This design was run with a modified .lib file in place of the original IHP SG13G2 PDK's. Gate delays, capacitances and power were changed (see the excerpt below), so these are not the results of the original IHP SG13G2. The PDK's .lef, .gds and wire RC files are unchanged.

===== src/rtl/dmem_arbiter.sv =====
// Two-port round-robin arbiter and sequencer in front of a single-port data memory.
// Byte-enable stores are performed as a read-modify-write; outputs are registered.
module dmem_arbiter #(
  parameter int unsigned DEPTH_WORDS = 32'd1024
) (
  input  logic        i_clk,
  input  logic        i_rst,
  input  logic        i_req0,
  input  logic        i_req1,
  input  logic        i_we0,
  input  logic        i_we1,
  input  logic [31:0] i_addr0,
  input  logic [31:0] i_addr1,
  input  logic [31:0] i_wdata0,
  input  logic [31:0] i_wdata1,
  input  logic [3:0]  i_be0,
  input  logic [3:0]  i_be1,
  output logic [31:0] o_rdata0,
  output logic [31:0] o_rdata1,
  output logic        o_ack0,
  output logic        o_ack1,
  output logic        o_err0,
  output logic        o_err1,
  output logic        o_mem_read,
  output logic        o_mem_write,
  output logic [31:0] o_mem_addr,
  output logic [31:0] o_mem_wdata,
  input  logic [31:0] i_mem_rdata
);

  localparam logic [2:0] ST_IDLE   = 3'd0;
  localparam logic [2:0] ST_ACCESS = 3'd1;
  localparam logic [2:0] ST_RMW_RD = 3'd2;
  localparam logic [2:0] ST_RMW_WR = 3'd3;
  localparam logic [2:0] ST_DONE   = 3'd4;

  localparam logic [33:0] LP_LIMIT = 34'(DEPTH_WORDS) << 2;

  function automatic logic [31:0] f_merge(input logic [31:0] old_word,
                                          input logic [31:0] new_word,
                                          input logic [3:0]  be);
    logic [31:0] res;
    res = 32'h0000_0000;
    for (int i = 0; i < 4; i++) begin
      res[8*i +: 8] = be[i] ? new_word[8*i +: 8] : old_word[8*i +: 8];
    end
    return res;
  endfunction

  logic [2:0]  r_state;
  logic        r_last_grant;
  logic        r_gnt;
  logic        r_we;
  logic [31:2] r_addr;
  logic [31:0] r_wdata;
  logic [3:0]  r_be;
  logic        r_ack0, r_ack1, r_err0, r_err1;
  logic [31:0] r_rdata0, r_rdata1;
  logic        r_mem_read, r_mem_write;
  logic [31:0] r_mem_addr, r_mem_wdata;

  logic        w_any, w_sel, w_in_we, w_in_err;
  logic [31:0] w_in_addr, w_in_wdata;
  logic [3:0]  w_in_be;

  logic [2:0]  w_state_nxt;
  logic        w_last_grant_nxt, w_gnt_nxt, w_we_nxt;
  logic [31:2] w_addr_nxt;
  logic [31:0] w_wdata_nxt;
  logic [3:0]  w_be_nxt;
  logic        w_ack_nxt, w_err_nxt, w_mem_read_nxt, w_mem_write_nxt;
  logic [31:0] w_rdata_nxt, w_mem_addr_nxt, w_mem_wdata_nxt;

  assign w_any      = i_req0 | i_req1;
  assign w_in_we    = w_sel ? i_we1    : i_we0;
  assign w_in_addr  = w_sel ? i_addr1  : i_addr0;
  assign w_in_wdata = w_sel ? i_wdata1 : i_wdata0;
  assign w_in_be    = w_sel ? i_be1    : i_be0;
  assign w_in_err   = (w_in_addr[1:0] != 2'b00) || ({2'b00, w_in_addr} >= LP_LIMIT);

  // Round-robin port selection: contention goes to the port not served last.
  always_comb begin
    w_sel = 1'b0;
    if (i_req0 && i_req1) begin
      w_sel = ~r_last_grant;
    end else if (i_req1) begin
      w_sel = 1'b1;
    end else begin
      w_sel = 1'b0;
    end
  end

  // Next-state and next-output decode; outputs are computed one cycle ahead.
  always_comb begin
    w_state_nxt      = r_state;
    w_last_grant_nxt = r_last_grant;
    w_gnt_nxt        = r_gnt;
    w_we_nxt         = r_we;
    w_addr_nxt       = r_addr;
    w_wdata_nxt      = r_wdata;
    w_be_nxt         = r_be;
    w_ack_nxt        = 1'b0;
    w_err_nxt        = 1'b0;
    w_rdata_nxt      = 32'h0000_0000;
    w_mem_read_nxt   = 1'b0;
    w_mem_write_nxt  = 1'b0;
    w_mem_addr_nxt   = 32'h0000_0000;
    w_mem_wdata_nxt  = 32'h0000_0000;
    case (r_state)
      ST_IDLE: begin
        if (w_any) begin
          w_last_grant_nxt = w_sel;
          w_gnt_nxt        = w_sel;
          w_we_nxt         = w_in_we;
          w_addr_nxt       = w_in_addr[31:2];
          w_wdata_nxt      = w_in_wdata;
          w_be_nxt         = w_in_be;
          if (w_in_err) begin
            w_state_nxt = ST_DONE;
            w_ack_nxt   = 1'b1;
            w_err_nxt   = 1'b1;
          end else if (w_in_we && (w_in_be == 4'h0)) begin
            w_state_nxt = ST_DONE;
            w_ack_nxt   = 1'b1;
          end else if (!w_in_we || (w_in_be == 4'hF)) begin
            w_state_nxt     = ST_ACCESS;
            w_mem_read_nxt  = ~w_in_we;
            w_mem_write_nxt = w_in_we;
            w_mem_addr_nxt  = {w_in_addr[31:2], 2'b00};
            w_mem_wdata_nxt = w_in_we ? w_in_wdata : 32'h0000_0000;
          end else begin
            w_state_nxt    = ST_RMW_RD;
            w_mem_read_nxt = 1'b1;
            w_mem_addr_nxt = {w_in_addr[31:2], 2'b00};
          end
        end else begin
          w_state_nxt = ST_IDLE;
        end
      end
      ST_ACCESS: begin
        w_state_nxt = ST_DONE;
        w_ack_nxt   = 1'b1;
        w_rdata_nxt = r_we ? 32'h0000_0000 : i_mem_rdata;
      end
      ST_RMW_RD: begin
        // Old word is merged straight into the registered write data.
        w_state_nxt     = ST_RMW_WR;
        w_mem_write_nxt = 1'b1;
        w_mem_addr_nxt  = {r_addr, 2'b00};
        w_mem_wdata_nxt = f_merge(i_mem_rdata, r_wdata, r_be);
      end
      ST_RMW_WR: begin
        w_state_nxt = ST_DONE;
        w_ack_nxt   = 1'b1;
      end
      ST_DONE: begin
        w_state_nxt = ST_IDLE;
      end
      default: begin
        w_state_nxt = ST_IDLE;
      end
    endcase
  end

  // State, request capture and registered outputs.
  always_ff @(posedge i_clk) begin
    if (i_rst) begin
      r_state      <= ST_IDLE;
      r_last_grant <= 1'b1;
      r_gnt        <= 1'b0;
      r_we         <= 1'b0;
      r_addr       <= 30'h0000_0000;
      r_wdata      <= 32'h0000_0000;
      r_be         <= 4'h0;
      r_ack0       <= 1'b0;
      r_ack1       <= 1'b0;
      r_err0       <= 1'b0;
      r_err1       <= 1'b0;
      r_rdata0     <= 32'h0000_0000;
      r_rdata1     <= 32'h0000_0000;
      r_mem_read   <= 1'b0;
      r_mem_write  <= 1'b0;
      r_mem_addr   <= 32'h0000_0000;
      r_mem_wdata  <= 32'h0000_0000;
    end else begin
      r_state      <= w_state_nxt;
      r_last_grant <= w_last_grant_nxt;
      r_gnt        <= w_gnt_nxt;
      r_we         <= w_we_nxt;
      r_addr       <= w_addr_nxt;
      r_wdata      <= w_wdata_nxt;
      r_be         <= w_be_nxt;
      r_ack0       <= w_ack_nxt & ~w_gnt_nxt;
      r_ack1       <= w_ack_nxt &  w_gnt_nxt;
      r_err0       <= w_err_nxt & ~w_gnt_nxt;
      r_err1       <= w_err_nxt &  w_gnt_nxt;
      r_rdata0     <= w_gnt_nxt ? 32'h0000_0000 : w_rdata_nxt;
      r_rdata1     <= w_gnt_nxt ? w_rdata_nxt : 32'h0000_0000;
      r_mem_read   <= w_mem_read_nxt;
      r_mem_write  <= w_mem_write_nxt;
      r_mem_addr   <= w_mem_addr_nxt;
      r_mem_wdata  <= w_mem_wdata_nxt;
    end
  end

  assign o_ack0      = r_ack0;
  assign o_ack1      = r_ack1;
  assign o_err0      = r_err0;
  assign o_err1      = r_err1;
  assign o_rdata0    = r_rdata0;
  assign o_rdata1    = r_rdata1;
  assign o_mem_read  = r_mem_read;
  // Gated so a reset landing on a write cycle never commits the word.
  assign o_mem_write = r_mem_write & ~i_rst;
  assign o_mem_addr  = r_mem_addr;
  assign o_mem_wdata = r_mem_wdata;

endmodule


===== config.mk =====
export PLATFORM = ihp-sg13g2
export DESIGN_NAME = dmem_arbiter
export DESIGN_NICKNAME = d
export VERILOG_FILES = /design/src/rtl/dmem_arbiter.sv
export SDC_FILE = /design/constraint.sdc
export NUM_CORES = 1
export LEC_CHECK = 0
export BUFFER_PORTS_ARGS = -buffer_cell sg13g2_buf_4
export CAP_MARGIN = 30
export CORE_ASPECT_RATIO = 1.25
export CORE_MARGIN = 18
export CORE_UTILIZATION = 35
export DETAILED_ROUTE_END_ITERATION = 7
export GPL_TIMING_DRIVEN = 0
export LIB_FILES = /design/modified/sg13g2_stdcell_typ_1p20V_25C.lib
export SYNTH_ARGS = -nofsm -noshare
export SYNTH_HDL_FRONTEND = slang
export SYNTH_SLANG_ARGS = --single-unit

===== constraint.sdc =====
create_clock -name i_clk -period 1.05 [get_ports i_clk]
set_input_delay 0.1575 -clock i_clk [delete_from_list [all_inputs] [get_ports i_clk]]
set_output_delay 0.1575 -clock i_clk [all_outputs]
set_load 0.02 [all_outputs]

===== ihp-sg13g2_excerpts/config.mk =====
# Some lines of ihp-sg13g2/config.mk
# A value set with ?= is a default, which the design's own settings replace.
export DONT_USE_CELLS += \
sg13g2_lgcp_1 \
sg13g2_sighold \
sg13g2_slgcp_1 \
sg13g2_dfrbp_2
export IO_PLACER_V ?= Metal2
export IO_PLACER_H ?= Metal3
export CORE_MARGIN ?= 17.5
export PLACE_DENSITY ?= 0.65
export MIN_ROUTING_LAYER    ?= Metal2
export MAX_ROUTING_LAYER    ?= Metal5

===== ihp-sg13g2_excerpts/tech.lef =====
# Some lines of ihp-sg13g2/lef/sg13g2_tech.lef
LAYER Metal1
  TYPE ROUTING ;
  DIRECTION HORIZONTAL ;
  PITCH 0.42 ;
  WIDTH 0.16 ;
END Metal1
LAYER Metal2
  TYPE ROUTING ;
  DIRECTION VERTICAL ;
  PITCH 0.48 ;
  WIDTH 0.20 ;
END Metal2
LAYER Metal3
  TYPE ROUTING ;
  DIRECTION HORIZONTAL ;
  PITCH 0.42 ;
  WIDTH 0.20 ;
END Metal3
LAYER Metal4
  TYPE ROUTING ;
  DIRECTION VERTICAL ;
  PITCH 0.48 ;
  WIDTH 0.20 ;
END Metal4
LAYER Metal5
  TYPE ROUTING ;
  DIRECTION HORIZONTAL ;
  PITCH 0.42 ;
  WIDTH 0.20 ;
END Metal5
# Some lines of ihp-sg13g2/lef/sg13g2_stdcell.lef
SITE CoreSite
  CLASS CORE ;
  SIZE 0.48 BY 3.78 ;
END CoreSite

===== ihp-sg13g2_excerpts/setRC.tcl =====
# Some lines of ihp-sg13g2/setRC.tcl
# kohm/um and pF/um, for estimates until the routed wires are extracted.
set_layer_rc -layer Metal2 -resistance 2.53519E-03 -capacitance 1.69121E-04
set_layer_rc -layer Metal3 -resistance 1.54329E-03 -capacitance 1.82832E-04
set_layer_rc -layer Metal4 -resistance 6.31424E-04 -capacitance 1.66454E-04
set_layer_rc -layer Metal5 -resistance 6.84051E-04 -capacitance 8.57431E-05
set_wire_rc -signal -resistance 2.07259E-03 -capacitance 1.73072E-04
set_wire_rc -clock -resistance 2.48603E-03 -capacitance 1.44812E-04

===== ihp-sg13g2_excerpts/modified/cells.lib =====
/* modified .lib: these are not the original PDK's values */
/* Excerpt of the modified library that the flow read. Cells: for some kinds of gate, the type with
   the most total area after synthesis (run 1). Some cells of the worst setup path after layout (run
   1) are included. Some of that path's arcs have their delay table, with only the index points near
   the path's slews and loads. Where several tables fit an arc's edges, the slowest sets its delay;
   tables that set no delay on this path are left out. The other tables are samples, cut to their
   first index points. Other cells, attributes and tables are omitted. */
/* /design/modified/sg13g2_stdcell_typ_1p20V_25C.lib (modified) */
library (sg13g2_stdcell_typ_1p20V_25C) {
  delay_model : table_lookup;
  capacitive_load_unit (1,pf);
  leakage_power_unit : "1pW";
  time_unit : "1ns";
  voltage_unit : "1V";
  input_threshold_pct_fall : 50;
  input_threshold_pct_rise : 50;
  nom_voltage : 1.2;
  output_threshold_pct_fall : 50;
  output_threshold_pct_rise : 50;
  slew_lower_threshold_pct_fall : 20;
  slew_lower_threshold_pct_rise : 20;
  slew_upper_threshold_pct_fall : 80;
  slew_upper_threshold_pct_rise : 80;
  power_lut_template (POWER_7x7ds1) {
    variable_1 : input_transition_time;
    variable_2 : total_output_net_capacitance;
  }
  lu_table_template (TIMING_DELAY_7x7ds1) {
    variable_1 : input_net_transition;
    variable_2 : total_output_net_capacitance;
  }
  power_lut_template (passive_POWER_7x1ds1) {
    variable_1 : input_transition_time;
  }
  cell (sg13g2_a21oi_1) {
    area : 9.072;
    cell_leakage_power : 69.831;
    pin (Y) {
      direction : "output";
      function : "!((A1*A2)+B1)";
      timing () {
        related_pin : "A1";
        timing_sense : negative_unate;
        timing_type : combinational;
        cell_rise (TIMING_DELAY_7x7ds1) {
          index_1 ("0.0186, 0.0966");
          index_2 ("0.001, 0.0234");
          values ( \
            "0.0370591, 0.141175", \
            "0.0573918, 0.166818" \
          );
        }
      }
    }
    pin (A1) {
      direction : "input";
      capacitance : 0.00253169;
      rise_capacitance : 0.00250817;
      fall_capacitance : 0.00255521;
    }
    pin (A2) {
      direction : "input";
      capacitance : 0.00256157;
      rise_capacitance : 0.00260049;
      fall_capacitance : 0.00252265;
    }
    pin (B1) {
      direction : "input";
      capacitance : 0.00241776;
      rise_capacitance : 0.00247699;
      fall_capacitance : 0.00235854;
    }
  }
  cell (sg13g2_and2_1) {
    area : 9.072;
    cell_leakage_power : 81.1899;
    pin (X) {
      direction : "output";
      function : "(A*B)";
      internal_power () {
        related_pin : "B";
        rise_power (POWER_7x7ds1) {
          index_1 ("0.0186, 0.0966");
          index_2 ("0.001, 0.0234, 0.039");
          values ( \
            "0.0105686, 0.0111129, 0.0111161", \
            "0.0102351, 0.0107224, 0.0108527" \
          );
        }
      }
    }
    pin (A) {
      direction : "input";
      capacitance : 0.00269511;
      rise_capacitance : 0.00269703;
      fall_capacitance : 0.00269318;
    }
    pin (B) {
      direction : "input";
      capacitance : 0.00268829;
      rise_capacitance : 0.00274487;
      fall_capacitance : 0.0026317;
    }
  }
  cell (sg13g2_and2_2) {
    area : 10.8864;
    pin (X) {
      direction : "output";
      function : "(A*B)";
      timing () {
        related_pin : "A";
        timing_sense : positive_unate;
        timing_type : combinational;
        cell_fall (TIMING_DELAY_7x7ds1) {
          index_1 ("0.0186, 0.0966");
          index_2 ("0.001, 0.0468");
          values ( \
            "0.0362545, 0.0695739", \
            "0.0560934, 0.0899616" \
          );
        }
      }
    }
    pin (A) {
      direction : "input";
      capacitance : 0.00269096;
      rise_capacitance : 0.0026952;
      fall_capacitance : 0.00268671;
    }
    pin (B) {
      direction : "input";
      capacitance : 0.00270641;
      rise_capacitance : 0.00276809;
      fall_capacitance : 0.00264473;
    }
  }
  cell (sg13g2_buf_1) {
    area : 7.2576;
    cell_leakage_power : 72.8092;
    pin (X) {
      direction : "output";
      function : "A";
    }
    pin (A) {
      direction : "input";
      capacitance : 0.00230866;
      rise_capacitance : 0.00233858;
      fall_capacitance : 0.00227873;
    }
  }
  cell (sg13g2_buf_2) {
    area : 9.072;
    pin (X) {
      direction : "output";
      function : "A";
      timing () {
        related_pin : "A";
        timing_sense : positive_unate;
        timing_type : combinational;
        cell_fall (TIMING_DELAY_7x7ds1) {
          index_1 ("0.0186, 0.0966, 0.174");
          index_2 ("0.001, 0.0468, 0.078");
          values ( \
            "0.0390705, 0.0784435, 0.100932", \
            "0.0622904, 0.102495, 0.125038", \
            "0.0775565, 0.11898, 0.141621" \
          );
        }
      }
    }
    pin (A) {
      direction : "input";
      capacitance : 0.00267165;
      rise_capacitance : 0.00271626;
      fall_capacitance : 0.00262703;
    }
  }
  cell (sg13g2_dfrbpq_1) {
    area : 48.9888;
    cell_leakage_power : 387.992;
    pin (Q) {
      direction : "output";
      function : "IQ";
      timing () {
        related_pin : "CLK";
        timing_sense : non_unate;
        timing_type : rising_edge;
        cell_fall (TIMING_DELAY_7x7ds1) {
          index_1 ("0.0186, 0.0966");
          index_2 ("0.001, 0.0234");
          values ( \
            "0.131142, 0.17775", \
            "0.16311, 0.209825" \
          );
        }
      }
    }
    pin (CLK) {
      direction : "input";
      capacitance : 0.00249271;
      rise_capacitance : 0.00267242;
      fall_capacitance : 0.00228306;
      internal_power () {
        rise_power (passive_POWER_7x1ds1) {
          index_1 ("0.0186, 0.0966, 0.174");
          values ( \
            "0.013698, 0.013219, 0.0132518" \
          );
        }
      }
    }
    pin (D) {
      direction : "input";
      capacitance : 0.00127766;
      rise_capacitance : 0.00126858;
      fall_capacitance : 0.00128675;
    }
    pin (RESET_B) {
      direction : "input";
      capacitance : 0.00457799;
      rise_capacitance : 0.00458693;
      fall_capacitance : 0.00457054;
    }
    ff (IQ,IQN) {
      clear : "RESET_B'";
      clocked_on : "CLK";
      next_state : "D";
    }
  }
  cell (sg13g2_inv_1) {
    area : 5.4432;
    cell_leakage_power : 49.1425;
    pin (Y) {
      direction : "output";
      function : "!(A)";
      timing () {
        related_pin : "A";
        timing_sense : negative_unate;
        timing_type : combinational;
        cell_rise (TIMING_DELAY_7x7ds1) {
          index_1 ("0.0186, 0.0966");
          index_2 ("0.001, 0.0234");
          values ( \
            "0.0117219, 0.0483912", \
            "0.022705, 0.072606" \
          );
        }
      }
    }
    pin (A) {
      direction : "input";
      capacitance : 0.0030395;
      rise_capacitance : 0.00309435;
      fall_capacitance : 0.00298465;
    }
  }
  cell (sg13g2_mux2_1) {
    area : 18.144;
    cell_leakage_power : 142.877;
    pin (X) {
      direction : "output";
      function : "(!S*A0)+(S*A1)";
      internal_power () {
        related_pin : "S";
        rise_power (POWER_7x7ds1) {
          index_1 ("0.0186, 0.0966, 0.174");
          index_2 ("0.001, 0.0234");
          values ( \
            "0.0134336, 0.0139969", \
            "0.0132984, 0.0138332", \
            "0.0132523, 0.0136822" \
          );
        }
      }
    }
    pin (A0) {
      direction : "input";
      capacitance : 0.00239127;
      rise_capacitance : 0.00242779;
      fall_capacitance : 0.00235475;
    }
    pin (A1) {
      direction : "input";
      capacitance : 0.00248076;
      rise_capacitance : 0.00251713;
      fall_capacitance : 0.0024444;
    }
    pin (S) {
      direction : "input";
      capacitance : 0.00434327;
      rise_capacitance : 0.00438307;
      fall_capacitance : 0.00430347;
    }
  }
  cell (sg13g2_mux2_2) {
    area : 19.9584;
    pin (X) {
      direction : "output";
      function : "(!S*A0)+(S*A1)";
      timing () {
        related_pin : "S";
        timing_sense : negative_unate;
        timing_type : combinational;
        when : "(A0 * !A1)";
        cell_fall (TIMING_DELAY_7x7ds1) {
          index_1 ("0.0186, 0.0966, 0.174");
          index_2 ("0.001, 0.0468, 0.078");
          values ( \
            "0.123169, 0.183687, 0.212974", \
            "0.148854, 0.209566, 0.238702", \
            "0.16526, 0.225823, 0.255088" \
          );
        }
      }
    }
    pin (A0) {
      direction : "input";
      capacitance : 0.00238399;
      rise_capacitance : 0.00241793;
      fall_capacitance : 0.00235004;
    }
    pin (A1) {
      direction : "input";
      capacitance : 0.00247273;
      rise_capacitance : 0.0025068;
      fall_capacitance : 0.00243867;
    }
    pin (S) {
      direction : "input";
      capacitance : 0.00433627;
      rise_capacitance : 0.0043762;
      fall_capacitance : 0.00429635;
    }
  }
  cell (sg13g2_nand2_1) {
    area : 7.2576;
    cell_leakage_power : 92.62;
    pin (Y) {
      direction : "output";
      function : "!(A*B)";
      timing () {
        related_pin : "A";
        timing_sense : negative_unate;
        timing_type : combinational;
        cell_rise (TIMING_DELAY_7x7ds1) {
          index_1 ("0.0186, 0.0966");
          index_2 ("0.001, 0.0234, 0.039");
          values ( \
            "0.013858, 0.0529848, 0.0793586", \
            "0.0266604, 0.0790029, 0.106318" \
          );
        }
      }
    }
    pin (A) {
      direction : "input";
      capacitance : 0.00256848;
      rise_capacitance : 0.0026056;
      fall_capacitance : 0.00253136;
    }
    pin (B) {
      direction : "input";
      capacitance : 0.00265053;
      rise_capacitance : 0.00275547;
      fall_capacitance : 0.00254558;
    }
  }
  cell (sg13g2_nor2_1) {
    area : 7.2576;
    pin (Y) {
      direction : "output";
      function : "!(A+B)";
      timing () {
        related_pin : "B";
        timing_sense : negative_unate;
        timing_type : combinational;
        cell_rise (TIMING_DELAY_7x7ds1) {
          index_1 ("0.0186, 0.0966, 0.174");
          index_2 ("0.001, 0.0234");
          values ( \
            "0.0241017, 0.114161", \
            "0.0396564, 0.138168", \
            "0.0480585, 0.160785" \
          );
        }
      }
    }
    pin (A) {
      direction : "input";
      capacitance : 0.00291905;
      rise_capacitance : 0.00289169;
      fall_capacitance : 0.00294641;
    }
    pin (B) {
      direction : "input";
      capacitance : 0.0028023;
      rise_capacitance : 0.00287306;
      fall_capacitance : 0.00273153;
    }
  }
  cell (sg13g2_nor3_1) {
    area : 9.072;
    cell_leakage_power : 88.4282;
    pin (Y) {
      direction : "output";
      function : "!(A+B+C)";
    }
    pin (A) {
      direction : "input";
      capacitance : 0.00289054;
      rise_capacitance : 0.00285132;
      fall_capacitance : 0.00292975;
    }
    pin (B) {
      direction : "input";
      capacitance : 0.00290137;
      rise_capacitance : 0.00289214;
      fall_capacitance : 0.0029106;
    }
    pin (C) {
      direction : "input";
      capacitance : 0.00278281;
      rise_capacitance : 0.00285713;
      fall_capacitance : 0.00270849;
    }
  }
  cell (sg13g2_o21ai_1) {
    area : 9.072;
    cell_leakage_power : 145.636;
    pin (Y) {
      direction : "output";
      function : "!((A1+A2)*B1)";
      timing () {
        related_pin : "A1";
        timing_sense : negative_unate;
        timing_type : combinational;
        cell_rise (TIMING_DELAY_7x7ds1) {
          index_1 ("0.0186, 0.0966");
          index_2 ("0.001, 0.0234, 0.039");
          values ( \
            "0.0447838, 0.14983, 0.221759", \
            "0.0638834, 0.171541, 0.24366" \
          );
        }
      }
    }
    pin (A1) {
      direction : "input";
      capacitance : 0.00364127;
      rise_capacitance : 0.00374131;
      fall_capacitance : 0.00354123;
    }
    pin (A2) {
      direction : "input";
      capacitance : 0.00360785;
      rise_capacitance : 0.00380974;
      fall_capacitance : 0.00340595;
    }
    pin (B1) {
      direction : "input";
      capacitance : 0.0034664;
      rise_capacitance : 0.00356359;
      fall_capacitance : 0.00336921;
    }
  }
  cell (sg13g2_or2_1) {
    area : 9.072;
    cell_leakage_power : 78.1286;
    pin (X) {
      direction : "output";
      function : "(A+B)";
    }
    pin (A) {
      direction : "input";
      capacitance : 0.00229594;
      rise_capacitance : 0.00228715;
      fall_capacitance : 0.00230472;
    }
    pin (B) {
      direction : "input";
      capacitance : 0.00213632;
      rise_capacitance : 0.00218453;
      fall_capacitance : 0.0020881;
    }
  }
  cell (sg13g2_or4_1) {
    area : 14.5152;
    pin (X) {
      direction : "output";
      function : "(A+B+C+D)";
      timing () {
        related_pin : "B";
        timing_sense : positive_unate;
        timing_type : combinational;
        cell_fall (TIMING_DELAY_7x7ds1) {
          index_1 ("0.0186, 0.0966");
          index_2 ("0.001, 0.0234");
          values ( \
            "0.105168, 0.15559", \
            "0.120554, 0.171066" \
          );
        }
      }
    }
    pin (A) {
      direction : "input";
      capacitance : 0.0024067;
      rise_capacitance : 0.00241895;
      fall_capacitance : 0.00239445;
    }
    pin (B) {
      direction : "input";
      capacitance : 0.00232235;
      rise_capacitance : 0.00235499;
      fall_capacitance : 0.00228972;
    }
    pin (C) {
      direction : "input";
      capacitance : 0.00229188;
      rise_capacitance : 0.00233929;
      fall_capacitance : 0.00224448;
    }
    pin (D) {
      direction : "input";
      capacitance : 0.00221553;
      rise_capacitance : 0.00231251;
      fall_capacitance : 0.00211855;
    }
  }
  cell (sg13g2_tiehi) {
    area : 7.2576;
    cell_leakage_power : 37.743;
    pin (L_HI) {
      direction : "output";
      function : "1";
    }
  }
}

The following results are with the modified .lib, not the original.
* Cells and area after synthesis (run 1), for the excerpt's cell types
** Cells by type
- dfrbpq_1 :: number 204, area 9993.7 µm²
- and2_1 :: number 130, area 1179.4 µm²
- mux2_1 :: number 59, area 1070.5 µm²
- nor3_1 :: number 113, area 1025.1 µm²
- nor2_1 :: number 139, area 1008.8 µm²
- o21ai_1 :: number 47, area 426.4 µm²
- nand2_1 :: number 53, area 384.7 µm²
- buf_1 :: number 43, area 312.1 µm²
- buf_2 :: number 14, area 127.0 µm²
- a21oi_1 :: number 5, area 45.4 µm²
- or2_1 :: number 4, area 36.3 µm²
- or4_1 :: number 2, area 29.0 µm²
- mux2_2 :: number 1, area 20.0 µm²
- inv_1 :: number 3, area 16.3 µm²
- and2_2 :: number 1, area 10.9 µm²
- tiehi :: number 1, area 7.3 µm²
- other types (14) :: number 85, area 918.0 µm²
- all cells :: number 904, area 16610.8 µm²

* Cell delays on the worst setup path of the routed design (run 1)
Extracted parasitics: loads include the wires, and delays are computed at the effective capacitance, not at the whole load.
** Start of the path
- Path type :: flip-flop to flip-flop
- Clock arrival at the launching flip-flop :: 0.1794 ns
** Arc by arc
- dfrbpq_1 :: arc CLK -> Q, transitions rise -> fall, input wire delay 0.0000 ns, input transition 0.0155 ns, load capacitance 0.0132 pF, arc delay 0.1552 ns, output arrival 0.3347 ns
- and2_2 :: arc A -> X, transitions fall -> fall, input wire delay 0.0002 ns, input transition 0.0416 ns, load capacitance 0.0166 pF, arc delay 0.0534 ns, output arrival 0.3883 ns
- nor2_1 :: arc B -> Y, transitions fall -> rise, input wire delay 0.0001 ns, input transition 0.0207 ns, load capacitance 0.0044 pF, arc delay 0.0383 ns, output arrival 0.4267 ns
- buf_4 :: arc A -> X, transitions rise -> rise, input wire delay 0.0000 ns, input transition 0.0371 ns, load capacitance 0.0296 pF, arc delay 0.0666 ns, output arrival 0.4933 ns
- mux2_2 :: arc S -> X, transitions rise -> fall, input wire delay 0.0003 ns, input transition 0.0290 ns, load capacitance 0.0264 pF, arc delay 0.1597 ns, output arrival 0.6533 ns
- or4_1 :: arc B -> X, transitions fall -> fall, input wire delay 0.0008 ns, input transition 0.0556 ns, load capacitance 0.0044 pF, arc delay 0.1201 ns, output arrival 0.7742 ns
- buf_4 :: arc A -> X, transitions fall -> fall, input wire delay 0.0000 ns, input transition 0.0264 ns, load capacitance 0.0644 pF, arc delay 0.0688 ns, output arrival 0.8431 ns
- buf_8 :: arc A -> X, transitions fall -> fall, input wire delay 0.0024 ns, input transition 0.0412 ns, load capacitance 0.0193 pF, arc delay 0.0513 ns, output arrival 0.8967 ns
- buf_2 :: arc A -> X, transitions fall -> fall, input wire delay 0.0002 ns, input transition 0.0149 ns, load capacitance 0.0622 pF, arc delay 0.0864 ns, output arrival 0.9833 ns
- o21ai_1 :: arc A1 -> Y, transitions fall -> rise, input wire delay 0.0037 ns, input transition 0.0671 ns, load capacitance 0.0040 pF, arc delay 0.0710 ns, output arrival 1.0580 ns
** End of the path
- Arrival :: 1.0580 ns
- Data required time :: 1.1219 ns
- Setup slack :: 0.0638 ns

The following results are with the modified .lib, not the original.
==> impl_metrics.csv, run 1 <==
group,metric,value,unit
outcome,status,"finished, final reports clean",
timing,min_period,0.986,ns
synth,synth_top_area_frac,0.602,
synth,synth.distinct_cells,30,
timing,worst_slew_pin_slew,0.180,ns
critical_path,max_stage_delay,0.16,ns
floorplanning,start_util,0.353,
power_and_ir_drop,power_frac_seq,0.533,
critical_path,crit_path_start,"r_last_grant",
timing,fin_skew,0.00438,ns
synth,synth_area_leaders,"dfrbpq_1 (60%), and2_1 (7.1%), mux2_1 (6.4%)",
cts,cts.sinks,204,
floorplanning,taps,0,
synth,ys.flop_type,"dfrbpq_1",
critical_path,cp_data_required_time,1.12,ns
synth,syn-instance-count,904,
timing,period_share,0.939,
drt,drt-vias-per-instance,5.09,
cells_and_area,antenna-diode-count,0,
drt,drcViolationCount,0,
grt,grt_pass1_vias,7910,
critical_path,rr_worst_depth,9,
synth,ys_seq_area_frac,0.602,
cts,clock_path_buffers,3,
drt,wl_metal3,19.2,mm
timing,finalSetupViolCount,0,
synth,yosys.area.top_type,"dfrbpq_1",
critical_path,reg2reg_slack,0.06,ns
cells_and_area,final_util,0.518,
drt,metal4_length,1.04,mm
floorplanning,die_h,280,um
power_and_ir_drop,p_leak,1060,nW
run,drv_cap,0,
power_and_ir_drop,power.density,1050,nW/um2
critical_path,worstPathArrival,1.06,ns
placement,port_buffers,304,
drt,wire_per_inst,29.7,um
cells_and_area,finalInstanceArea,24400,um2
critical_path,crit_slowest_cell,"dfrbpq_1",
timing,drv_fanout,0,
placement,placed_cell_area,22900,um2
floorplanning,die_w,231,um
floorplanning,num_io_pins,308,
drt,final_antenna_net_count,0,
critical_path,timing.rr.start,"r_last_grant",
cells_and_area,final_nets,1677,
timing,relSlewSlack,0.928,
hold_path,hold_path_end,"o_rdata0[18]",
cts,holdBufCountCts,0,
drt,wirelength,44.7,mm
cts,cts_root_buf,"buf_8",
drt,drtIter0Drc,444,
drt,wl_metal2,24.4,mm
hold_path,worstHoldPathType,"in2reg",
placement,preCtsSetupSlack,-0.188,ns
grt,overflow,0,
cells_and_area,area_growth,46.8,%
synth,yosysWarningCount,1,
synth,ys_ff_latch,204,
timing,hold_viol,0,
timing,fmax,1.01,GHz
synth,synth_area_per_cell,18.4,um2
critical_path,path_cells,"and2_2, nor2_1, buf_4, mux2_2, or4_1, buf_4, buf_8, buf_2, o21ai_1",
grt,grt_start_max_net_pins,9,
synth,syn-cell-area,16600,um2
drt,drtPass1Iterations,4,
power_and_ir_drop,p_sw,3.09,mW
power_and_ir_drop,peakVddDrop,0.0231,V
critical_path,critical_path_class,"reg2reg",
cts,cts_buffers,31,
power_and_ir_drop,p_sw_frac,0.121,
critical_path,critPathMaxFanout,8,
floorplanning,rows,64,
grt,track_usage,0.0902,
grt,grt_pass1_wl,64.3,mm
critical_path,crit_path_start_kind,"flop",
cells_and_area,layout-drive-gt1-share,0.254,
power_and_ir_drop,power.internal,22.5,mW
hold_path,min_delay_path_depth,2,
hold_path,hp-start,"i_mem_rdata[18]",
timing,grt_setup_unrepaired,"false",
floorplanning,die_area,64500,um2
cts,cts_tree,"built",
critical_path,end_kind,"flop",
placement,hpwl,37.4,mm
timing,layout_setup_ws,0.0639,ns
timing,maxSlewViolCount,0,
grt,antenna_found_initial,0,
critical_path,reg2reg_to,"o_mem_wdata[5]",
power_and_ir_drop,clkPwrFrac,0.384,
placement,place_congestion,0.587,
power_and_ir_drop,p_comb_frac,0.082,
cts,clk_pin_slew,0.02,ns
critical_path,crit_top_cell,"buf_4",
drt,num_vias,7652,
cts,cts.htree.levels,2,
cts,clk_latency,0.18,ns
cells_and_area,fillers,2638,
floorplanning,core_area,47000,um2
[worst max-delay path: cells and delay by family, from the launching register on]
family                 cells  cell delay [ns]
multiplexers               1             0.16
flip-flops                 1             0.16
AND/OR/NAND/NOR            3             0.21
AO/OA/AOI/OAI              1             0.07
buffers and inverters      4             0.28
[per-stage QoR]
step,hold slack (ns),cells,power (mW),TNS [ns]
final,0.0728,1504,25.6,0
after global routing,0.0421,1504,26.1,0
after CTS,0.0487,1505,25.6,0
after global placement,0.198,1412,15.7,-0.287
after detailed placement,0.198,1467,15.8,-7.89
after floorplan,0.194,1108,14.8,0
[per-layer routing]
| layer | share of wire | vias to the layer above | global-route usage |
|---|---|---|---|
| Metal5 | 0 | - | 0 |
| Metal4 | 0.023 | 0 | 0.000822 |
| Metal3 | 0.43 | 112 | 0.138 |
| Metal2 | 0.55 | 3387 | 0.234 |
| Metal1 | - | 4153 | - |
[power groups by stage]
stage / Sequential (mW) / Clock [mW] / Combinational (mW)
2_1_floorplan: 13.7 / 0 / 1.08
5_1_grt: 13.6 / 10.2 / 2.28
3_3_place_gp: 13.7 / 0 / 1.96
4_1_cts: 13.6 / 9.91 / 2.10
6_report: 13.6 / 9.83 / 2.10
3_5_place_dp: 13.7 / 0 / 2.09
[cells by family (layout without fill, tap and decap cells)]
family	after synthesis	count (layout)	share of synthesized area
and+or+nand+nor	515	515	0.265
muxes	60	60	0.0656
other	2	206	0.000874
AOI/OAI and AO/OA	57	57	0.0321
DFF	204	204	0.602
buffers and inverters	66	462	0.0343
[state kept, by name, summed over array words and instances (netlist names), 3 cells and up]
signal	flops
o_mem_wdata	32
o_rdata0	32
o_rdata1	32
r_wdata	32
o_mem_addr	30
r_addr	30
r_be	4
r_state	3
[repair_timing]
item,in CTS,in global routing
setup endpoints to repair,47,92
setup buffers,4,0
resized for setup,4,11
pin swaps,1,0
[cells in the final DEF (no fill, tap or decap), types with 2 or more instances in the layout]
| master | n |
|---|---|
| a21oi_1 | 5 |
| nor3_1 | 113 |
| nand2b_1 | 5 |
| tiehi | 204 |
| or2_1 | 4 |
| a22oi_1 | 2 |
| buf_1 | 84 |
| mux2_1 | 59 |
| buf_8 | 9 |
| nor2_1 | 139 |
| or3_1 | 2 |
| nor4_2 | 3 |
| buf_4 | 307 |
| or4_1 | 2 |
| buf_2 | 30 |
| and2_1 | 130 |
| inv_1 | 3 |
| a21o_1 | 2 |
| buf_16 | 28 |
| nand4_1 | 2 |
| nor2b_1 | 45 |
| tielo | 2 |
| o21ai_1 | 47 |
| dfrbpq_1 | 204 |
| nand2_1 | 53 |
| nor4_1 | 14 |
[how the worst max path moves through the flow]
stage / to / slack [ns] / cells past startpoint
2_1_floorplan: o_mem_wdata[10] / 0.24 / 8
3_3_place_gp: o_rdata1[28] / -0.02 / 8
3_5_place_dp: o_rdata1[28] / -0.19 / 8
4_1_cts: o_mem_wdata[5] / 0.005 / 9
5_1_grt: o_mem_wdata[5] / 0.004 / 9
6_report: o_mem_wdata[5] / 0.06 / 9
[Yosys cell counts (3+ instances only)]
library cell and count:
inv_1 3, o21ai_1 47, or2_1 4, buf_2 14, buf_8 3, nand2_1 53, buf_1 43, nand2b_1 5
mux2_1 59, nor2_1 139, dfrbpq_1 204, nor3_1 113, nor2b_1 45, nor4_1 15, a21oi_1 5, buf_4 3
and2_1 130
[layout make-up]
| type | instances | area (um2) | area share |
|---|---|---|---|
| Tie cell | 206 | 1500 | 0.0613 |
| Multi-Input combinational cell | 632 | 6040 | 0.248 |
| Sequential cell | 204 | 9990 | 0.410 |
| Buffer | 62 | 552 | 0.0226 |
| Clock inverter | 1 | 10.9 | 0.000447 |
| Timing Repair Buffer | 363 | 4880 | 0.200 |
| Clock buffer | 33 | 1390 | 0.0569 |
| Inverter | 3 | 16.3 | 0.000670 |
Note: power is estimated with default switching activity, not from simulation.
==> inputs of run 2 (changes only) <==
--- a/config.mk
+++ b/config.mk
@@ -13,6 +13,7 @@
 export DETAILED_ROUTE_END_ITERATION = 7
 export GPL_TIMING_DRIVEN = 0
 export LIB_FILES = /design/modified/sg13g2_stdcell_typ_1p20V_25C.lib
+export SETUP_SLACK_MARGIN = 0.3
 export SYNTH_ARGS = -nofsm -noshare
 export SYNTH_HDL_FRONTEND = slang
 export SYNTH_SLANG_ARGS = --single-unit
The following results are with the modified .lib, not the original.
==> run 2 against run 1 <==
Clock power up 0.4%; highest routed layer unchanged; die area unchanged; worst hold slack better by 0.00078 ns; core utilization up 7.8 points; largest power group unchanged; critical endpoint is now r_gnt; cell count up 6.1%.
==> impl_metrics.csv, run 2 (same netlist as run 1, synthesis figures left out) <==
group,metric,value,unit
timing,fmax,1.10,GHz
power_and_ir_drop,clkPwrFrac,0.368,
cells_and_area,layout-drive-gt1-share,0.389,
power_and_ir_drop,p_total,26.8,mW
grt,grt_start_max_net_pins,9,
drt,num_vias,8238,
critical_path,worstPathArrival,0.99,ns
cells_and_area,antenna-diode-count,0,
drt,drtIter0Drc,473,
timing,fin_skew,0.00676,ns
critical_path,crit_path_start_kind,"flop",
cells_and_area,final_util,0.596,
power_and_ir_drop,peakVddDrop,0.0320,V
cells_and_area,area_growth,68.8,%
cts,clk_pin_slew,0.02,ns
drt,final_antenna_net_count,0,
placement,preCtsSetupSlack,-0.211,ns
timing,finalSetupViolCount,0,
floorplanning,die_h,280,um
power_and_ir_drop,power.density,956,nW/um2
grt,antenna_found_initial,0,
placement,dp.cells,1467,
cells_and_area,final_nets,1768,
floorplanning,taps,0,
cells_and_area,final_common_cell,"buf_4",
grt,track_usage,0.0958,
critical_path,critical_path_class,"reg2reg",
timing,period_share,0.863,
grt,grt_pass1_wl,68.7,mm
cells_and_area,final_cell_mix,"buf_4 (316), tiehi (204), dfrbpq_1 (200), and2_1 (125), nor2_1 (108)",
drt,drtPass1Iterations,4,
critical_path,reg2reg_slack,0.14,ns
floorplanning,core_area,47000,um2
timing,tns,0,ns
floorplanning,num_io_pins,308,
timing,worst_slew_pin_slew,0.195,ns
cts,clock_path_buffers,3,
cts,cts_tree,"built",
drt,drcViolationCount,0,
grt,overflow,0,
cts,clk_latency,0.18,ns
critical_path,cp_data_required_time,1.13,ns
drt,wire_per_inst,30.4,um
timing,maxSlewViolCount,0,
cells_and_area,regArea,10000,um2
cells_and_area,multi_input_area,6880,um2
cells_and_area,fillers,2434,
timing,relSlewSlack,0.922,
cts,holdBufCountCts,0,
drt,wirelength,48.6,mm
timing,grt_setup_unrepaired,"true",
floorplanning,rows,64,
cells_and_area,final_cell_count_no_fill,1595,
timing,hold_viol,0,
floorplanning,die_area,64500,um2
power_and_ir_drop,p_sw_frac,0.126,
power_and_ir_drop,power.internal,23.4,mW
critical_path,end_kind,"flop",
floorplanning,die_w,231,um
floorplanning,start_util,0.353,
timing,drv_fanout,0,
hold_path,worstHoldPathType,"in2reg",
cts,cts.htree.levels,2,
power_and_ir_drop,power_frac_seq,0.509,
power_and_ir_drop,p_leak,975,nW
timing,layout_setup_ws,0.144,ns
cells_and_area,finalInstanceArea,28000,um2
run,drv_cap,0,
outcome,status,"finished, final reports clean",
timing,holdWs,0.0736,ns
power_and_ir_drop,p_sw,3.37,mW
grt,grt_pass1_vias,8404,
critical_path,critPathMaxFanout,4,
drt,wl_metal2,27.8,mm
drt,drt-vias-per-instance,5.16,
placement,place_congestion,0.591,
cts,cts_root_buf,"buf_8",
cts,cts.sinks,204,
power_and_ir_drop,p_comb_frac,0.123,
drt,metal4_length,1.25,mm
placement,port_buffers,304,
placement,placed_cell_area,22900,um2
drt,wl_metal3,19.5,mm
cts,cts_buffers,31,
timing,min_period,0.906,ns
placement,hpwl,38.1,mm
-- run 2: layer usage --
metal / track usage / part of all wire / vias to the layer above
Metal1: - / - / 4343
Metal2: 0.258 / 0.57 / 3734
Metal3: 0.138 / 0.40 / 161
Metal4: 0.00254 / 0.026 / 0
Metal5: 0 / 0 / -
-- run 2: path summary, 6_finish.rpt --
check	startpoint	to	cells past startpoint
worst min-delay path	i_mem_rdata[1]	o_rdata0[1]	2
worst min register to register	r_addr[17]	o_mem_addr[17]	1
worst max register to register	r_state[0]	r_gnt	15
worst max-delay path	r_state[0]	r_gnt	15
-- run 2: worst max-delay path, stage by stage (launching register included) --
cell      delay [ns]
dfrbpq_2        0.16
nor3_2          0.07
buf_1           0.05
buf_2           0.05
nand2b_1        0.05
buf_8           0.05
nand2_2         0.03
buf_1           0.04
buf_1           0.04
buf_1           0.04
buf_1           0.04
buf_1           0.04
buf_2           0.04
buf_1           0.04
buf_2           0.04
a21oi_2         0.03
-- run 2: power by group through the flow --
stage	clock (mW)	sequential, mW	combinational (mW)
global placement	0	13.7	1.97
floorplan	0	13.7	1.09
global route	10.2	13.6	3.48
CTS	9.93	13.6	2.76
detailed placement	0	13.7	2.10
finish	9.87	13.6	3.29
-- run 2: repair_timing --
item	in CTS	in global routing
setup buffers	67	27
gates resized for setup	249	165
endpoints found under the hold margin	0	0
endpoints found under the setup margin	202	196
pin swaps	53	142
-- run 2: final cells by class --
type,count,share of cell area
tie cells,206,0.0533
multi-input cells,632,0.245
clock inverters,1,0.000388
repair buffers,453,0.247
inverters,3,0.000582
plain buffers,63,0.0472
clock buffers,33,0.0495
flip-flops and latches,204,0.357
==> inputs of run 3 (changes only) <==
--- a/config.mk
+++ b/config.mk
@@ -5,6 +5,7 @@
 export SDC_FILE = /design/constraint.sdc
 export NUM_CORES = 1
 export LEC_CHECK = 0
+export ABC_AREA = 1
 export BUFFER_PORTS_ARGS = -buffer_cell sg13g2_buf_4
 export CAP_MARGIN = 30
 export CORE_ASPECT_RATIO = 1.25
@@ -13,7 +14,8 @@
 export DETAILED_ROUTE_END_ITERATION = 7
 export GPL_TIMING_DRIVEN = 0
 export LIB_FILES = /design/modified/sg13g2_stdcell_typ_1p20V_25C.lib
-export SETUP_SLACK_MARGIN = 0.3
+export SETUP_SLACK_MARGIN = 0.2
 export SYNTH_ARGS = -nofsm -noshare
 export SYNTH_HDL_FRONTEND = slang
 export SYNTH_SLANG_ARGS = --single-unit
+export TNS_END_PERCENT = 10
The following results are with the modified .lib, not the original.
==> run 3 against run 2 <==
The run now ends with negative setup slack unresolved; maximum frequency is 16% lower; synthesized cell count rose by 29%; sequential cell count unchanged; total power down 2.8%; first-iteration DRC count decreased by 9.7%; clock-buffer cell count unchanged; register-to-register slack got worse by 0.17 ns; core utilization decreased by 6.1 points; highest routed layer unchanged; critical path type unchanged; worst hold slack improved by 0.0036 ns; sequential power barely moved.
==> impl_metrics.csv, run 3 <==
group,metric,value,unit
power_and_ir_drop,clkPwrFrac,0.378,
synth,yosys.area.top_type,"dfrbpq_1",
cts,cts_buffers,31,
cells_and_area,finalInstanceArea,27000,um2
grt,grt_start_max_net_pins,11,
timing,holdWs,0.0772,ns
cts,cts.htree.levels,2,
timing,hold_viol,0,
critical_path,crit_path_start,"r_last_grant",
critical_path,worstPathArrival,1.16,ns
cts,clk_latency,0.18,ns
synth,synth_common_cells,"inv_1 (235), nand2_1 (234), dfrbpq_1 (204)",
floorplanning,taps,0,
drt,wirelength,51.4,mm
power_and_ir_drop,p_comb_frac,0.099,
synth,syn-instance-count,1167,
critical_path,critPathMaxFanout,8,
power_and_ir_drop,power.internal,22.7,mW
drt,drt-vias-per-instance,5.13,
critical_path,rr_worst_depth,19,
placement,preCtsSetupSlack,-0.691,ns
power_and_ir_drop,power.density,966,nW/um2
timing,relSlewSlack,0.921,
cells_and_area,final_cell_count_no_fill,1810,
cts,cts.sinks,204,
outcome,status,"complete, but fails checks",
cells_and_area,area_growth,50.4,%
placement,hpwl,42.2,mm
hold_path,hp-start,"i_mem_rdata[8]",
timing,period_share,1.03,
grt,track_usage,0.0954,
outcome,violations,"negative setup slack",
synth,ys_ff_latch,204,
synth,synth.most_common_cell,"inv_1",
critical_path,crit_path_start_kind,"flop",
floorplanning,die_area,68900,um2
cells_and_area,final_common_cell,"buf_4",
drt,drcViolationCount,0,
cts,clock_path_buffers,3,
cells_and_area,antenna-diode-count,0,
hold_path,min_delay_path_depth,3,
cells_and_area,multi_input_area,6050,um2
power_and_ir_drop,p_sw_frac,0.130,
cts,cts_tree,"built",
cells_and_area,final_nets,1983,
timing,min_period,1.08,ns
timing,tns,-0.706,ns
synth,synth_area_leaders,"dfrbpq_1 (56%), nand2_1 (9.5%), inv_1 (7.1%)",
floorplanning,start_util,0.356,
synth,synth_top_area_frac,0.557,
grt,grt_pass1_vias,9240,
placement,placed_cell_area,24400,um2
grt,antenna_found_initial,0,
synth,synth.distinct_cells,23,
drt,final_antenna_net_count,0,
floorplanning,die_h,289,um
grt,overflow,0,
cells_and_area,regArea,9990,um2
cts,cts_root_buf,"buf_8",
placement,place_congestion,0.578,
drt,wire_per_inst,28.4,um
floorplanning,rows,66,
cells_and_area,layout-drive-gt1-share,0.273,
critical_path,cp_data_required_time,1.13,ns
hold_path,worstHoldPathType,"in2reg",
timing,maxSlewViolCount,0,
placement,dp.cells,1754,
floorplanning,core_area,50400,um2
critical_path,critical_path_class,"reg2reg",
synth,ys_seq_area_frac,0.557,
timing,finalSetupViolCount,38,
drt,drtIter0Drc,427,
power_and_ir_drop,p_leak,1110,nW
synth,yosysWarningCount,1,
power_and_ir_drop,peakVddDrop,0.0208,V
power_and_ir_drop,p_sw,3.39,mW
cts,clk_pin_slew,0.02,ns
floorplanning,die_w,238,um
timing,drv_fanout,0,
cells_and_area,fillers,2893,
grt,grt_pass1_wl,73.5,mm
run,drv_cap,0,
timing,layout_setup_ws,-0.0294,ns
critical_path,end_kind,"flop",
timing,grt_setup_unrepaired,"true",
synth,synth_area_per_cell,15.4,um2
synth,ys.flop_type,"dfrbpq_1",
timing,fmax,0.926,GHz
critical_path,timing.rr.start,"r_last_grant",
floorplanning,num_io_pins,308,
drt,drtPass1Iterations,4,
cells_and_area,final_cell_mix,"buf_4 (331), inv_1 (230), nand2_1 (221), dfrbpq_1 (204), tiehi (204)",
timing,fin_skew,0.00461,ns
drt,num_vias,9294,
synth,syn-cell-area,17900,um2
placement,port_buffers,303,
power_and_ir_drop,power_frac_seq,0.523,
timing,worst_slew_pin_slew,0.197,ns
[run 3: cell types whose count changed in the layout (fill, tap and decap cells not counted), moves of 34 or more]
cell	before	now
nor2_1	108	17
nand3_1	0	82
a21oi_2	1	36
a21oi_1	4	74
nand2_1	49	221
inv_1	3	230
nor2b_2	35	1
nor3_2	75	2
nand4_1	2	44
and2_1	125	2
nor3_1	39	0
[run 3: final timing paths]
| check | end | slack [ns] |
|---|---|---|
| min | o_rdata1[8] | 0.08 |
| max | o_mem_wdata[24] | -0.03 |
| min reg2reg | o_mem_addr[26] | 0.21 |
| max reg2reg | o_mem_wdata[24] | -0.03 |
[run 3: cell type report]
class,count,share of cell area
clock buffers,33,0.0515
plain buffers,88,0.0367
flip-flops and latches,204,0.371
clock inverters,1,0.000404
inverters,235,0.0479
tie cells,206,0.0554
repair buffers,405,0.213
multi-input cells,638,0.224
[run 3: logic make-up (layout without fill, tap and decap cells)]
kind of cell | count (synthesis) | count (layout) | synth area share
other cells | 2 | 206 | 0.000809
buf+inv | 323 | 762 | 0.119
mux | 32 | 32 | 0.0324
compound gates | 186 | 186 | 0.0943
flops | 204 | 204 | 0.557
simple gates | 420 | 420 | 0.196
[run 3: power groups by stage]
stage               combinational [mW]  clock (mW)  sequential, mW
floorplan                         1.04           0            13.7
global placement                  2.01           0            13.7
detailed placement                2.20           0            13.7
CTS                               2.36        9.94            13.6
global route                      2.78        10.2            13.6
finish                            2.58        9.85            13.6
[run 3: stage by stage]
step / util / total power, mW
after global routing: 0.535 / 26.6
after CTS: 0.523 / 25.9
after detailed placement: 0.484 / 15.9
final: 0.535 / 26.1
after floorplan: - / 14.7
after global placement: 0.472 / 15.7
[run 3: what timing repair did]
item | CTS | global route
gates resized for setup | 71 | 124
gates cloned | 0 | 0
pin swaps | 7 | 11
endpoints found under the setup margin | 205 | 205
hold buffers | 0 | 0
setup buffers | 15 | 6
[run 3: critical path: stages, from the launching register on]
cell	delay [ns]
dfrbpq_1	0.14
nand2_2	0.03
nand2_2	0.05
buf_1	0.05
inv_1	0.02
buf_4	0.08
buf_16	0.06
nand2b_1	0.03
nand2_1	0.04
nand3_1	0.06
nor2_1	0.04
nor2b_2	0.08
buf_8	0.05
buf_16	0.05
buf_16	0.04
buf_16	0.04
nand4_1	0.06
nand2_1	0.02
nand2_1	0.03
inv_1	0.02
[run 3: per-layer routing]
| layer | wire (um) | GRT usage |
|---|---|---|
| Metal2 | 28500 | 0.252 |
| Metal3 | 20800 | 0.140 |
| Metal4 | 2120 | 0.00269 |
| Metal5 | 0 | 0 |
